File: config.mk
export PLATFORM = ihp-sg13g2
export DESIGN_NAME = adc_sample_ctrl
export DESIGN_NICKNAME = d
export VERILOG_FILES = /design/src/rtl/adc_pkg.sv /design/src/rtl/spi_frame_rx.sv /design/src/rtl/adc_sample_ctrl.sv
export SDC_FILE = /design/constraint.sdc
export NUM_CORES = 1
export LEC_CHECK = 0
export CORE_ASPECT_RATIO = 1.25
export CORE_MARGIN = 22
export CORE_UTILIZATION = 55
export CTS_CLUSTER_DIAMETER = 200
export CTS_CLUSTER_SIZE = 6
export DETAILED_ROUTE_END_ITERATION = 8
export DONT_BUFFER_PORTS = 1
export GPL_TIMING_DRIVEN = 0
export MAX_ROUTING_LAYER = Metal4
export PLACE_DENSITY = 0.86
export SLEW_MARGIN = 5
export SYNTH_ARGS = -nofsm -noshare
export SYNTH_HDL_FRONTEND = slang
export SYNTH_SLANG_ARGS = --single-unit
File: constraint.sdc
create_clock -name CLK_500K -period 1.3 [get_ports CLK_500K]
set_clock_uncertainty 0.2 [all_clocks]
set_input_delay 0 -clock CLK_500K [delete_from_list [all_inputs] [get_ports CLK_500K]]
set_output_delay 0 -clock CLK_500K [all_outputs]
set_load 0.005 [all_outputs]
File: src/rtl/adc_pkg.sv
// Shared types and default sizing for the serial ADC sampling path.
package adc_pkg;

    // Frame sequencer states
    typedef enum logic [1:0] {
        IDLE  = 2'd0,
        SETUP = 2'd1,
        SHIFT = 2'd2,
        DONE  = 2'd3
    } adc_state_e;

    localparam int ADC_BITS_DEF   = 12;
    localparam int FRAME_BITS_DEF = 16;
    localparam int LEAD_ZEROS_DEF = 4;
    localparam int SCLK_HALF_DEF  = 1;
    localparam int IDX_W_DEF      = 16;

endpackage : adc_pkg

File: src/rtl/spi_frame_rx.sv
// SPI frame receiver: drives CS_N/SCLK for one FRAME_BITS conversion and
// shifts in the DATA_BITS that follow the LEAD_ZEROS leading bits.
module spi_frame_rx
    import adc_pkg::*;
#(
    parameter int FRAME_BITS = FRAME_BITS_DEF,
    parameter int LEAD_ZEROS = LEAD_ZEROS_DEF,
    parameter int DATA_BITS  = ADC_BITS_DEF,
    parameter int SCLK_HALF  = SCLK_HALF_DEF
) (
    input  logic                 clk,
    input  logic                 rst_n,
    input  logic                 start,
    input  logic                 sdata,
    output logic                 cs_n,
    output logic                 sclk,
    output logic                 busy,
    output logic                 done,
    output logic [DATA_BITS-1:0] frame
);

    localparam int BIT_W  = (FRAME_BITS > 1) ? $clog2(FRAME_BITS) : 1;
    localparam int HALF_W = (SCLK_HALF > 1) ? $clog2(SCLK_HALF) : 1;

    adc_state_e           state_r;
    adc_state_e           state_nx_s;
    logic                 cs_n_r;
    logic                 sclk_r;
    logic                 busy_r;
    logic [BIT_W-1:0]     bit_cnt_r;
    logic [HALF_W-1:0]    half_cnt_r;
    logic [DATA_BITS-1:0] shift_r;
    logic                 half_end_s;
    logic                 last_bit_s;
    logic                 capture_s;
    logic                 rise_s;

    assign half_end_s = (half_cnt_r == HALF_W'(SCLK_HALF - 1));
    assign last_bit_s = (bit_cnt_r == BIT_W'(FRAME_BITS - 1));
    assign capture_s  = (bit_cnt_r >= BIT_W'(LEAD_ZEROS));
    assign rise_s     = (state_r == SHIFT) && half_end_s && !sclk_r;

    assign cs_n  = cs_n_r;
    assign sclk  = sclk_r;
    assign busy  = busy_r;
    assign done  = (state_r == DONE);
    assign frame = shift_r;

    // State register
    always_ff @(posedge clk or negedge rst_n) begin
        if (!rst_n) begin
            state_r <= IDLE;
        end else begin
            state_r <= state_nx_s;
        end
    end

    // Next-state decode: the frame ends on the SCLK rise of the last bit
    always_comb begin
        state_nx_s = state_r;
        case (state_r)
            IDLE: begin
                if (start) begin
                    state_nx_s = SETUP;
                end else begin
                    state_nx_s = IDLE;
                end
            end
            SETUP: state_nx_s = SHIFT;
            SHIFT: begin
                if (rise_s && last_bit_s) begin
                    state_nx_s = DONE;
                end else begin
                    state_nx_s = SHIFT;
                end
            end
            DONE:    state_nx_s = IDLE;
            default: state_nx_s = IDLE;
        endcase
    end

    // SPI pins, bit/phase counters and data capture on each SCLK rise
    always_ff @(posedge clk or negedge rst_n) begin
        if (!rst_n) begin
            cs_n_r     <= 1'b1;
            sclk_r     <= 1'b1;
            busy_r     <= 1'b0;
            bit_cnt_r  <= {BIT_W{1'b0}};
            half_cnt_r <= {HALF_W{1'b0}};
            shift_r    <= {DATA_BITS{1'b0}};
        end else begin
            case (state_r)
                IDLE: begin
                    if (start) begin
                        cs_n_r <= 1'b0;
                        busy_r <= 1'b1;
                    end
                end
                SETUP: begin
                    sclk_r     <= 1'b0;
                    bit_cnt_r  <= {BIT_W{1'b0}};
                    half_cnt_r <= {HALF_W{1'b0}};
                end
                SHIFT: begin
                    if (half_end_s) begin
                        half_cnt_r <= {HALF_W{1'b0}};
                        if (!sclk_r) begin
                            sclk_r <= 1'b1;
                            if (capture_s) begin
                                shift_r <= {shift_r[DATA_BITS-2:0], sdata};
                            end
                            if (!last_bit_s) begin
                                bit_cnt_r <= bit_cnt_r + BIT_W'(1'b1);
                            end
                        end else begin
                            sclk_r <= 1'b0;
                        end
                    end else begin
                        half_cnt_r <= half_cnt_r + HALF_W'(1'b1);
                    end
                end
                DONE: begin
                    cs_n_r <= 1'b1;
                    busy_r <= 1'b0;
                end
                default: begin
                    cs_n_r <= 1'b1;
                    sclk_r <= 1'b1;
                    busy_r <= 1'b0;
                end
            endcase
        end
    end

endmodule : spi_frame_rx

File: src/rtl/adc_sample_ctrl.sv
// Turns DO_SAMPLE transitions into serial ADC reads, tags each sample with
// its index inside the current stimulus period and flags dropped requests.
module adc_sample_ctrl
    import adc_pkg::*;
#(
    parameter int ADC_BITS   = ADC_BITS_DEF,
    parameter int FRAME_BITS = FRAME_BITS_DEF,
    parameter int LEAD_ZEROS = LEAD_ZEROS_DEF,
    parameter int SCLK_HALF  = SCLK_HALF_DEF,
    parameter int IDX_W      = IDX_W_DEF
) (
    input  logic                CLK_500K,
    input  logic                RST_N,
    input  logic                DO_SAMPLE,
    input  logic                VSTIM_P,
    input  logic                ADC_SDATA,
    output logic                ADC_CS_N,
    output logic                ADC_SCLK,
    output logic [ADC_BITS-1:0] SAMPLE_DATA,
    output logic [IDX_W-1:0]    SAMPLE_INDEX,
    output logic                SAMPLE_VALID,
    output logic                OVERRUN,
    output logic                BUSY
);

    logic                do_sample_d_r;
    logic                vstim_p_d_r;
    logic                req_s;
    logic                stim_rise_s;
    logic                busy_s;
    logic                done_s;
    logic                accept_s;
    logic                drop_s;
    logic [ADC_BITS-1:0] frame_s;
    logic [IDX_W-1:0]    cnt_r;
    logic [IDX_W-1:0]    idx_lat_r;
    logic                cnt_max_s;

    assign req_s       = DO_SAMPLE ^ do_sample_d_r;
    assign stim_rise_s = VSTIM_P & ~vstim_p_d_r;
    assign accept_s    = req_s & ~busy_s;
    assign drop_s      = req_s & busy_s;
    assign cnt_max_s   = &cnt_r;
    assign BUSY        = busy_s;

    spi_frame_rx #(
        .FRAME_BITS (FRAME_BITS),
        .LEAD_ZEROS (LEAD_ZEROS),
        .DATA_BITS  (ADC_BITS),
        .SCLK_HALF  (SCLK_HALF)
    ) u_rx (
        .clk   (CLK_500K),
        .rst_n (RST_N),
        .start (accept_s),
        .sdata (ADC_SDATA),
        .cs_n  (ADC_CS_N),
        .sclk  (ADC_SCLK),
        .busy  (busy_s),
        .done  (done_s),
        .frame (frame_s)
    );

    // Delay registers for request/period edge detection
    always_ff @(posedge CLK_500K or negedge RST_N) begin
        if (!RST_N) begin
            do_sample_d_r <= 1'b0;
            vstim_p_d_r   <= 1'b0;
        end else begin
            do_sample_d_r <= DO_SAMPLE;
            vstim_p_d_r   <= VSTIM_P;
        end
    end

    // Period-relative index: latch on acceptance, saturating count, cleared by period start
    always_ff @(posedge CLK_500K or negedge RST_N) begin
        if (!RST_N) begin
            cnt_r     <= {IDX_W{1'b0}};
            idx_lat_r <= {IDX_W{1'b0}};
        end else if (accept_s) begin
            if (stim_rise_s) begin
                idx_lat_r <= {IDX_W{1'b0}};
                cnt_r     <= IDX_W'(1'b1);
            end else begin
                idx_lat_r <= cnt_r;
                if (!cnt_max_s) begin
                    cnt_r <= cnt_r + IDX_W'(1'b1);
                end
            end
        end else if (stim_rise_s) begin
            cnt_r <= {IDX_W{1'b0}};
        end
    end

    // Registered sample outputs and status pulses
    always_ff @(posedge CLK_500K or negedge RST_N) begin
        if (!RST_N) begin
            SAMPLE_DATA  <= {ADC_BITS{1'b0}};
            SAMPLE_INDEX <= {IDX_W{1'b0}};
            SAMPLE_VALID <= 1'b0;
            OVERRUN      <= 1'b0;
        end else begin
            SAMPLE_VALID <= done_s;
            OVERRUN      <= drop_s;
            if (done_s) begin
                SAMPLE_DATA  <= frame_s;
                SAMPLE_INDEX <= idx_lat_r;
            end
        end
    end

endmodule : adc_sample_ctrl

Word level (Yosys, flattened, before mapping)
Cells that the tools add are included.
Storage, ports and cells
  memories kept: 0
  output and inout port bits: 33
  register bits: 86
  latch bits: 0
  memory bits (read-only): 0
  input port bits: 5
  logic and storage cells: 68
  bits in writable memories: 0
Operators by class
  div/mod/pow operators: 0
  reduce and logical (&&, ||, !) cells: 12
  shift-type cells: 0
  add/sub/neg operators: 3
  mux-type cells: 20
  eq/ne operators: 9
  $lt $le $gt $ge: 1
  bitwise logic cells: 8
  $mul: 0
Operator list (number)
  16-bit two-way mux: 4
  16-bit by 1-bit adder with 16-bit output (second input constant): 1
  16-bit AND reduction: 1
  4-bit two-way mux: 3
  2-bit != test (second input constant): 4
  1-bit case mux with 2 select lines: 4
  2-bit case mux with 4 select lines: 1
  4-bit case mux with 2 select lines: 1
  4-bit AND reduction: 2
  1-bit two-way mux: 7
  4-bit by 1-bit adder with 4-bit output (second input constant): 1
  2-bit == test (second input constant): 2
  4-bit == test (second input constant): 1
  4-bit by 3-bit greater-or-equal comparator with 1-bit output (second input constant): 1
  1-bit inverter: 4
  2-bit AND reduction: 2
  2-bit nonzero test: 2
  1-bit AND: 3
  1-bit logical AND: 3
  3-bit != test (second input constant): 1
  2-bit by 1-bit == test with 1-bit output (second input constant): 1
  2-bit zero test: 1
  1-bit adder (second input constant): 1
  1-bit zero test: 1
  1-bit bitwise XOR: 1

Longest topological paths before layout
Gate-level depths: netlist of the first run.
  depth in word-level cells: 6
  gate-level depth with buffers: 6
  gate-level depth less buffers: 4

Hierarchy
A second synthesis of the first run with hierarchy kept.
Second synthesis, totals
  cell total of the unflattened synthesis: 302
  area total of the unflattened synthesis: 6660.7 um2
Modules (own cells, without submodules)
  adc_sample_ctrl: area an instance 4942.4 um2, seq. area each 3135.3 um2, instances 1, cells each 228
  spi_frame_rx: area an instance 1718.2 um2, seq. area each 1028.8 um2, instances 1, cells each 74

Least setup slack after synthesis of the first run
No wires, ideal clock.
  kind: register to register
  start point: reg cnt_r[4]
  end point: reg cnt_r[13]
  period minus slack after synthesis: 1277 ps
  setup time: 138 ps
  path buffers: 1
  required time: 962 ps
  stages on the path, launching flop included: 6
  path slack: 23 ps
  data arrival time: 940 ps
  cells stage by stage: dfrbpq_1 nand4_1 nor4_2 buf_8 nand3_1 a221oi_1
Between the ends
  word-level cells in the longest chain between the ends: 4
  elaborated cells between the ends (all ways): 6
  those cells by class: add/sub: 1; eq/ne: 1; mux: 3; reduce/logical: 1
RTL lines
  start: declaration: RTL line adc_sample_ctrl.sv:35  | logic [IDX_W-1:0] cnt_r;
  start signal: assignment: RTL line adc_sample_ctrl.sv:77  | cnt_r <= {IDX_W{1'b0}};
  start signal: assignment: RTL line adc_sample_ctrl.sv:82  | cnt_r <= IDX_W'(1'b1);
  start signal: assignment: RTL line adc_sample_ctrl.sv:86  | cnt_r <= cnt_r + IDX_W'(1'b1);
  16-bit by 1-bit adder with 16-bit output: RTL line adc_sample_ctrl.sv:86
  16-bit two-way mux: RTL line adc_sample_ctrl.sv:85  | if (!cnt_max_s) begin
  16-bit two-way mux: RTL line adc_sample_ctrl.sv:80  | if (stim_rise_s) begin
  16-bit two-way mux: RTL line adc_sample_ctrl.sv:79  | end else if (accept_s) begin
Parallel ways exist; a longest one is shown, timed or not. The select of a mux whose other input is x is not followed.
A chain may end at the register's enable or synchronous reset.

Final worst setup path of the first run
  start point: reg cnt_r[4]
  end point: reg cnt_r[12]
Same word-level chain as after synthesis.

==> flow_summary.toml, run 1 <==
[drt]
routed_wl_um = 11190
drtIter0Drc = 171
wl_per_cell_um = 31.25
avgViaCountPerCell = 6.888
dr_total_vias = 2466
drc = 0
ant_nets = 0
dr.pass1.iters = 4

[floorplanning]
fp.dieH_um = 165.0
row_count = 31
initial_core_util = 0.5701
dieArea_mm2 = 0.02324
die_w_um = 140.8
n_tap_cell = 0
io_pins = 38
coreArea_mm2 = 0.01131

[finish]
nNetsFinal = 354
fillers = 460
utilization = 0.6607
final_cell_mix = "dfrbpq_1 (76), mux2_1 (41), buf_1 (26), inv_1 (23), nand2_1 (23)"
syn2layout_area_growth_pct = 15.91
diodes = 0
final_layout_size_suffix_gt1_frac = 0.1760
stdcell_area_mm2 = 0.007470
mostFrequentLayoutCell = "dfrbpq_1"

[pwr]
p_total_mw = 6.020
leakage_nw = 299.9
ir_worst_vdd_mv = 4.387
p_comb_frac = 0.069
internal_power_mw = 5.039
pwr-share-clk = 0.271
pwr-share-seq = 0.660
swShare = 0.1629
power_density_mw_per_mm2 = 806.0
net-switching-power_mw = 0.9809

[sta]
slew_violations = 0
max_freq_mhz = 698.1
drv_fanout = 1
max_slew.worst_pin.slew_ps = 230.4
post-route-period-util = 1.102
fin_ws_ps = -132.4
setup_viol = 14
rsz0062_at_grt = "true"
hold_viol_final = 85
tns_ps = -785.8
min_period_ps = 1432
holdWs_ps = -419.0
relSlewSlack = 0.9081

[logic_synthesis]
avgSynthCellArea_um2 = 22.07
ys_ff_latch = 85
synth-main-ff-cell = "dfrbpq_1"
ys_seq_area_frac = 0.6461
netlist_area_mm2 = 0.006445
synth.distinct_cells = 26
syn-num-nets = 297
synth_warnings = 1
syn-instance-count = 292

[global_route]
grt_pass1_vias = 2434
grt_max_degree = 86
grt_pass1_wl_um = 16630
overflow = 0
antenna_found_initial = 0
grt_usage = 0.09144

[placed_design]
placed_area_mm2 = 0.006525
dp.final_hpwl_um = 7061
port_buffers = 0
gp_congestion = 0.5817

[critical_path]
critical_path_class = "register to register"
cp_cell_sequence = "nand4_1 -> nor4_2 -> buf_8 -> buf_16 -> nand3_1 -> a221oi_1"
cpLargestDelayFamily = "simple AND/OR/NAND/NOR gates"
worstReg2RegEnd = "cnt_r[12]$_DFFE_PN0P_"
cp-start-kind = "register"
cp.required_ps = 1280
end_kind = "register"
cp_max_fo = 5
reg2reg_depth = 6
slowest_delay_ps = 210
reg2reg_from = "cnt_r[4]$_DFFE_PN0P_"
r2r_setup_slack_ps = -130
crit_slowest_cell = "dfrbpq_2"
arrival_ps = 1410
path_buf_inv = 2

[cts]
clkSinkCount = 85
root_buffer = "buf_4"
hold_buffers = 8
cts_tree = "done"
cts_buffer_depth = 2
cts.htree.levels = 4
clkSlewWorstSetupHoldPaths_ps = 40
clk_latency_ps = 330
cts_made_buffers = 17

[flow_run]
maxCapViolCount = 0

[outcome]
violations = "negative hold slack, max-fanout violations, negative setup slack"
outcome = "finished with violations"

[worst_hold_path]
holdCritPathClass = "input port to asynchronous set/reset pin"
[sequential cells by signal, summed over array words and instances (netlist names)]
register	count
cnt_r	16
u_rx.state_r	2
SAMPLE_INDEX	16
u_rx.cs_n	1
u_rx.sclk	1
OVERRUN	1
vstim_p_d_r	1
SAMPLE_DATA	12
u_rx.busy	1
SAMPLE_VALID	1
do_sample_d_r	1
u_rx.bit_cnt_r	4
idx_lat_r	16
u_rx.frame	12
[area by class of cell]
class                           count  area (um^2)  share of cell area
Timing Repair Buffer               38        431.8             0.05781
Inverter                           12        65.32            0.008744
Clock buffer                       17        391.9             0.05247
Sequential cell                    85         4180              0.5596
Buffer                             12        114.3             0.01530
Clock inverter                     11        59.88            0.008016
Multi-Input combinational cell    183         2226              0.2980
[Yosys cell counts, drive strengths merged, types with 4 or more instances]
master,n,area [um^2]
o21ai,11,99.79
a221oi,6,87.09
nor2b,5,45.36
inv,12,65.32
mux2,41,743.9
nand3,8,72.58
xnor2,4,58.06
and2,5,45.36
dfrbpq,85,4164
a21oi,20,181.4
nand2,27,196.0
nand2b,4,36.29
nor2,11,79.83
nor3,16,145.2
a21o,10,127.0
buf,12,107.0
[cells by family (layout without fill, tap and decap cells)]
family          count (synthesis)  after routing  share of synthesized area
flops                          85             85                     0.6461
xor+xnor                        6              6                    0.01351
mux                            41             41                     0.1154
compound gates                 47             47                    0.07686
simple gates                   89             89                     0.1213
buf+inv                        24             90                    0.02675
[power by group through the flow]
stage / registers, mW / clock network (mW) / logic [mW]
floorplan: 3.96 / 0 / 0.306
global placement: 3.99 / 0 / 0.338
detailed placement: 4.00 / 0 / 0.363
CTS: 3.97 / 1.63 / 0.395
global route: 4.00 / 1.73 / 0.461
finish: 3.97 / 1.63 / 0.418
[routing by layer]
| metal | GRT usage | vias to the layer above | routed length (um) |
|---|---|---|---|
| Metal5 | - | - | 0 |
| Metal4 | 0.002259 | 0 | 665 |
| Metal3 | 0.08799 | 114 | 4190 |
| Metal2 | 0.1853 | 1137 | 6333 |
| Metal1 | - | 1215 | - |
[worst register-to-register path, stage delays in order (launching register included)]
cell      delay (ps)
dfrbpq_2         210
nand4_1          190
nor4_2           200
buf_8            130
buf_16            70
nand3_1           80
a221oi_1         190
[stage by stage]
| stage | instances | setup slack [ps] |
|---|---|---|
| after floorplan | 292 | 22.53 |
| after global placement | 292 | -113.9 |
| after detailed placement | 303 | -341.1 |
| after CTS | 349 | -8.872 |
| after global routing | 358 | -165.6 |
| final | 358 | -132.4 |
[repair_timing]
| action | 4_1_cts | 5_1_grt |
|---|---|---|
| endpoints found under the hold margin | 121 | 85 |
| pin swaps | 7 | 12 |
| gates resized for setup | 20 | 25 |
| setup endpoints to repair | 40 | 46 |
| setup buffers | 10 | 9 |
| cloned | 0 | 0 |
[worst max path at each step]
stage	slack [ps]	depth (start not counted)	start	end
6_report	-130	6	cnt_r[4]$_DFFE_PN0P_	cnt_r[12]$_DFFE_PN0P_
5_1_grt	-170	6	cnt_r[4]$_DFFE_PN0P_	cnt_r[12]$_DFFE_PN0P_
3_3_place_gp	-110	4	cnt_r[4]$_DFFE_PN0P_	cnt_r[0]$_DFFE_PN0P_
3_5_place_dp	-340	6	cnt_r[4]$_DFFE_PN0P_	cnt_r[12]$_DFFE_PN0P_
4_1_cts	-9	6	cnt_r[3]$_DFFE_PN0P_	cnt_r[12]$_DFFE_PN0P_
2_1_floorplan	20	5	cnt_r[4]$_DFFE_PN0P_	cnt_r[13]$_DFFE_PN0P_
Power figures use the tool's default switching activity.
==> run 2: changes to the inputs <==
--- a/config.mk
+++ b/config.mk
@@ -5,16 +5,17 @@
 export SDC_FILE = /design/constraint.sdc
 export NUM_CORES = 1
 export LEC_CHECK = 0
+export ABC_AREA = 1
 export CORE_ASPECT_RATIO = 1.25
 export CORE_MARGIN = 22
-export CORE_UTILIZATION = 55
+export CORE_UTILIZATION = 56
+export CTS_BUF_LIST = sg13g2_buf_4
 export CTS_CLUSTER_DIAMETER = 200
 export CTS_CLUSTER_SIZE = 6
 export DETAILED_ROUTE_END_ITERATION = 8
 export DONT_BUFFER_PORTS = 1
 export GPL_TIMING_DRIVEN = 0
-export MAX_ROUTING_LAYER = Metal4
-export PLACE_DENSITY = 0.86
+export PLACE_DENSITY = 0.87
 export SLEW_MARGIN = 5
 export SYNTH_ARGS = -nofsm -noshare
 export SYNTH_HDL_FRONTEND = slang
==> run 2 against run 1 <==
The run still ends with negative hold slack, max-fanout violations, negative setup slack unresolved. Synthesized cell count up 24%. Area after synthesis down 0.59%. Die area down 1.7%. Non-clock buffer count up 6. Utilization down 1.5 points. Final cell count up 22%. Worst hold slack worse by 37 ps. Clock power down 33%. Power up 21%. Largest cell class unchanged.
==> flow_summary.toml, run 2 <==
[logic_synthesis]
syn-instance-count = 362
ys_top_cells_by_count = "dfrbpq_1 (85), nand2_1 (62), inv_1 (53)"
avgSynthCellArea_um2 = 17.70
synth-simple-area-share = 0.1767
synth_xor_area_frac = 0.004531
muxShareOfSynthArea = 0.005664
synth_most_common_cell = "dfrbpq_1"
synth.area.top_cells = "dfrbpq_1 (65%), o21ai_1 (7.2%), nand2_1 (7.0%)"
synth_compound_area_frac = 0.09770
synth_comb_area_leader = "simple AND/OR/NAND/NOR gates"
synth.top_cell.area_share = 0.6500
synth.distinct_cells = 20
ys_seq_area_frac = 0.6500
synth_largest_area_cell = "dfrbpq_1"
netlist_area_mm2 = 0.006407
syn-num-nets = 367
synth_warnings = 1
ys_ff_latch = 85
synth-main-ff-cell = "dfrbpq_1"

[cts]
cts.htree.levels = 4
clkSlewWorstSetupHoldPaths_ps = 50
cts_tree = "done"
clk_latency_ps = 290
cts_made_buffers = 17
cts_buffer_depth = 2
root_buffer = "buf_4"
clkSinkCount = 85

[drt]
wl_metal3_um = 3943
drtIter0Drc = 199
metal4_wirelength_um = 702
avgViaCountPerCell = 6.165
drt-metal2-wl_um = 6011
wl_per_cell_um = 24.50
drc = 0
dr_total_vias = 2688
routed_wl_um = 10680
ant_nets = 0
dr.pass1.iters = 4

[sta]
setup_viol = 16
hold_viol_final = 96
min_period_ps = 1854
slew_violations = 0
rsz0062_at_grt = "true"
max_freq_mhz = 539.5
drv_fanout = 1
post-route-period-util = 1.426
max_slew.worst_pin.slew_ps = 194.1
relSlewSlack = 0.9226
fin_ws_ps = -553.5
holdWs_ps = -455.8

[critical_path]
reg2reg_depth = 12
cp-start-kind = "register"
cp_cell_sequence = "inv_4 -> nand3_1 -> nor3_2 -> nand4_1 -> buf_2 -> nor3_2 -> nand4_1 -> nor3_2 -> nand4_1 -> buf_4 -> buf_16 -> nand2_2"
cpLargestDelayFamily = "simple AND/OR/NAND/NOR gates"
end_kind = "register"
path_buf_inv = 4
crit_slowest_cell = "dfrbpq_2"
cp_max_fo = 8
slowest_delay_ps = 220
cp.depth = 12
arrival_ps = 1820
cp.required_ps = 1270
critical_path_class = "register to register"

[pwr]
net-switching-power_mw = 1.618
pwr-share-clk = 0.150
ir_worst_vdd_mv = 6.729
p_comb_frac = 0.151
leakage_nw = 304.3
power_density_mw_per_mm2 = 1010
swShare = 0.2215
internal_power_mw = 5.686
pwr-share-seq = 0.699
p_total_mw = 7.305

[finish]
reg.largest.list = "SAMPLE_INDEX (16), cnt_r (16), idx_lat_r (16)"
diodes = 0
nNetsFinal = 428
stdcell_area_mm2 = 0.007232
final_cell_mix = "dfrbpq_1 (82), inv_1 (67), nand2_1 (59), o21ai_1 (51), buf_1 (35)"
final_layout_size_suffix_gt1_frac = 0.1422
mostFrequentLayoutCell = "dfrbpq_1"
syn2layout_area_growth_pct = 12.89

[outcome]
violations = "negative hold slack, max-fanout violations, negative setup slack"
outcome = "finished with violations"

[placed_design]
dpl_worst_slack_ps = -1077
gp_congestion = 0.5234
port_buffers = 0
placed_area_mm2 = 0.006517
dp.final_hpwl_um = 7281

[floorplanning]
die_w_um = 139.7
initial_core_util = 0.5724
coreArea_mm2 = 0.01119
n_tap_cell = 0
dieArea_mm2 = 0.02285
fp.dieH_um = 163.6
row_count = 31
io_pins = 38

[global_route]
overflow = 0
grt_max_degree = 86
antenna_found_initial = 0
grt_pass1_wl_um = 17010
grt_usage = 0.06666
grt_pass1_vias = 2603

[flow_run]
maxCapViolCount = 0

[worst_hold_path]
worstHoldPathCells = 0
holdCritPathClass = "input port to register"
run 2: per-layer routing:
layer | part of all wire | global-route usage
Metal4 | 0.066 | 0.001257
Metal3 | 0.37 | 0.08725
Metal5 | 0.0021 | 0
Metal2 | 0.56 | 0.1927
run 2: area by class of cell:
| type | instances | area (um^2) |
|---|---|---|
| flip-flops and latches | 85 | 4169 |
| multi-input cells | 207 | 1869 |
| clock inverters | 15 | 81.65 |
| inverters | 56 | 315.7 |
| fillers | 476 | 3961 |
| clock buffers | 17 | 246.8 |
| plain buffers | 14 | 110.7 |
| repair buffers | 42 | 439.1 |
run 2: power groups by stage:
stage | registers (mW) | logic, mW | clock network (mW)
floorplan | 4.99 | 0.727 | 0
global placement | 5.13 | 0.863 | 0
detailed placement | 5.17 | 0.969 | 0
CTS | 5.12 | 1.04 | 1.11
global route | 5.18 | 1.26 | 1.21
finish | 5.11 | 1.10 | 1.10
run 2: cell families after synthesis:
logic type | Yosys count
AO/OA/AOI/OAI | 68
XOR/XNOR | 2
buffers and inverters | 70
flip-flops | 85
multiplexers | 2
AND/OR/NAND/NOR | 135
run 2: repair_timing:
action                     4_1_cts  5_1_grt
gates resized for setup         17       15
hold endpoints to repair       108       99
setup buffers                   26        4
setup endpoints to repair       41       59
pin swaps                       10        9
gates cloned                     0        0
hold buffers                     4        2
run 2: worst paths after layout:
check / from / endpoint / slack [ps]
setup / recovery: u_rx.busy$_DFFE_PN0P_ / cnt_r[5]$_DFFE_PN0P_ / -550
hold / removal: DO_SAMPLE / do_sample_d_r$_DFF_PN0_ / -460
setup reg to reg: u_rx.busy$_DFFE_PN0P_ / cnt_r[5]$_DFFE_PN0P_ / -550
hold reg to reg: u_rx.frame[0]$_DFFE_PN0P_ / u_rx.frame[1]$_DFFE_PN0P_ / 100
max in group asynchronous: RST_N / SAMPLE_DATA[10]$_DFFE_PN0P_ / 1180
min in group asynchronous: RST_N / cnt_r[10]$_DFFE_PN0P_ / -380
run 2: worst reg2reg max path: cells and delay by family, from the launching register on:
kind | cells | stage delay, ps
simple gates | 8 | 950
buf+inv | 4 | 370
flops | 1 | 220
run 2: stage by stage:
step	util	setup TNS [ps]	instances
detailed placement	0.5823	-16490	376
global placement	0.5732	-12550	362
CTS	0.6390	-9431	434
floorplan	-	-6591	362
global route	0.6461	-11430	436
finish	0.6461	-8400	436
==> run 3: changes to the inputs <==
--- a/config.mk
+++ b/config.mk
@@ -6,16 +6,15 @@
 export NUM_CORES = 1
 export LEC_CHECK = 0
 export ABC_AREA = 1
-export CORE_ASPECT_RATIO = 1.25
 export CORE_MARGIN = 22
-export CORE_UTILIZATION = 56
-export CTS_BUF_LIST = sg13g2_buf_4
+export CORE_UTILIZATION = 55
+export CTS_BUF_LIST = sg13g2_buf_16
 export CTS_CLUSTER_DIAMETER = 200
 export CTS_CLUSTER_SIZE = 6
 export DETAILED_ROUTE_END_ITERATION = 8
 export DONT_BUFFER_PORTS = 1
 export GPL_TIMING_DRIVEN = 0
-export PLACE_DENSITY = 0.87
+export PLACE_DENSITY = 0.86
 export SLEW_MARGIN = 5
 export SYNTH_ARGS = -nofsm -noshare
 export SYNTH_HDL_FRONTEND = slang
==> run 3 against run 2 <==
The flow still finishes with violations (negative hold slack, max-fanout violations, negative setup slack). Combinational power increased by 30%. Critical path depth is the same. Worst hold slack improved by 140 ps. Register-to-register slack worse by 190 ps. Critical path type unchanged. Critical endpoint is now cnt_r[6]$_DFFE_PN0P_. Largest power group unchanged.
==> flow_summary.toml, run 3 (synthesis gave the netlist of run 2 again) <==
[outcome]
outcome = "finished with violations"
violations = "negative hold slack, max-fanout violations, negative setup slack"

[critical_path]
arrival_ps = 1920
critical_path_class = "register to register"
reg2reg_depth = 12
cp-start-kind = "register"
cp_max_fo = 8
crit_start = "u_rx.busy$_DFFE_PN0P_"
r2r_setup_slack_ps = -740
endpoint = "cnt_r[6]$_DFFE_PN0P_"
end_kind = "register"
worstReg2RegEnd = "cnt_r[6]$_DFFE_PN0P_"
cp.required_ps = 1180
reg2reg_from = "u_rx.busy$_DFFE_PN0P_"

[sta]
fin_ws_ps = -738.6
hold_viol_final = 85
setup_viol = 18
holdWs_ps = -319.4
drv_fanout = 1
max_slew.worst_pin.slew_ps = 200.5
max_freq_mhz = 490.5
min_period_ps = 2039
post-route-period-util = 1.568
tns_ps = -11040
rsz0062_at_grt = "true"
relSlewSlack = 0.9201
slew_violations = 0

[pwr]
ir_worst_vdd_mv = 28.98
p_comb_frac = 0.152
power_density_mw_per_mm2 = 1176
pwr-share-clk = 0.299
leakage_nw = 296.7
swShare = 0.2283
pwr-share-seq = 0.549
net-switching-power_mw = 2.145
internal_power_mw = 7.249

[cts]
cts_tree = "done"
cts_buffer_depth = 2
clkSlewWorstSetupHoldPaths_ps = 30
clk_latency_ps = 220
cts.htree.levels = 4
clkSinkCount = 85
hold_buffers = 4
root_buffer = "buf_16"
cts_made_buffers = 17

[finish]
syn2layout_area_growth_pct = 24.70
mostFrequentLayoutCell = "dfrbpq_1"
reg.largest.list = "SAMPLE_INDEX (16), cnt_r (16), idx_lat_r (16)"
final_layout_size_suffix_gt1_frac = 0.1812
fillers = 411
utilization = 0.7020
final_cell_mix = "dfrbpq_1 (83), inv_1 (66), nand2_1 (51), o21ai_1 (51), buf_1 (38)"
nNetsFinal = 439
diodes = 0

[floorplanning]
row_count = 28
n_tap_cell = 0
io_pins = 38
die_w_um = 151.9
coreArea_mm2 = 0.01138
dieArea_mm2 = 0.02308
fp.dieH_um = 151.9
initial_core_util = 0.5630

[placed_design]
gp_congestion = 0.5035
dpl_worst_slack_ps = -1075
dp.final_hpwl_um = 7193
port_buffers = 0

[global_route]
grt_pass1_vias = 2841
metal4_usage = 0.008480
grt_usage = 0.08317
grt_pass1_wl_um = 21130
antenna_found_initial = 0
grt_util_metal2 = 0.2380
grt_max_degree = 86
overflow = 0
grtUsagemetal3 = 0.1044
busiest_layer = "Metal2"

[drt]
routed_wl_um = 14950
avgViaCountPerCell = 7.051
dr.pass1.iters = 4
dr_total_vias = 3152
drtIter0Drc = 361
wl_per_cell_um = 33.45
drc = 0
ant_nets = 0

[flow_run]
maxCapViolCount = 0

[worst_hold_path]
holdCritPathClass = "input port to asynchronous set/reset pin"
run 3: how the worst min path moves through the flow:
stage	start	endpoint	slack (ps)	cells after the start
2_1_floorplan	DO_SAMPLE	do_sample_d_r$_DFF_PN0_	-170	0
3_3_place_gp	VSTIM_P	vstim_p_d_r$_DFF_PN0_	-170	0
3_5_place_dp	VSTIM_P	vstim_p_d_r$_DFF_PN0_	-170	0
4_1_cts	RST_N	SAMPLE_DATA[4]$_DFFE_PN0P_	-300	0
5_1_grt	RST_N	SAMPLE_DATA[4]$_DFFE_PN0P_	-300	0
6_report	RST_N	SAMPLE_DATA[4]$_DFFE_PN0P_	-320	0
run 3: layout make-up:
| class | instances | area, um^2 | share of cell area |
|---|---|---|---|
| sequential | 85 | 4168 | 0.5217 |
| timing repair buffer | 54 | 607.8 | 0.07608 |
| buffer | 13 | 139.7 | 0.01749 |
| clock inverter | 15 | 81.65 | 0.01022 |
| inverter | 56 | 317.5 | 0.03975 |
| multi-input combinational | 207 | 1903 | 0.2382 |
| clock buffer | 17 | 771.1 | 0.09653 |
run 3: timing repair:
item,CTS,global route
endpoints found under the setup margin,58,67
setup buffers,37,19
pin swaps,8,13
hold endpoints to repair,94,85
resized for setup,34,29
run 3: per-layer routing:
layer,vias up,part of all wire,wire length (um)
Metal2,1532,0.52,7849
Metal4,2,0.11,1655
Metal1,1391,-,-
Metal3,227,0.36,5438
Metal5,-,0.00054,8
run 3: critical path, cell delays in order (launching register included):
cell and delay [ps]:
dfrbpq_2 200, inv_2 40, nand3_1 140, nor3_2 120, buf_1 100, nand4_1 180, nor3_2 150, nand4_1 200
nor3_2 150, nand4_1 160, buf_4 130, buf_16 80, nand2_2 40
run 3: power groups by stage:
stage / Combinational, mW / Sequential (mW) / Clock [mW]
2_1_floorplan: 0.727 / 4.99 / 0
5_1_grt: 1.56 / 5.23 / 2.91
4_1_cts: 1.18 / 5.14 / 2.76
3_5_place_dp: 0.964 / 5.15 / 0
6_report: 1.43 / 5.15 / 2.81
3_3_place_gp: 0.869 / 5.12 / 0
run 3: metrics by stage:
stage | instance area (um^2) | std cells | total power [mW]
2_1_floorplan | 6416 | 362 | 5.714
6_report | 7989 | 447 | 9.394
3_5_place_dp | 6517 | 376 | 6.114
5_1_grt | 7989 | 447 | 9.698
3_3_place_gp | 6416 | 362 | 5.993
4_1_cts | 7831 | 443 | 9.082
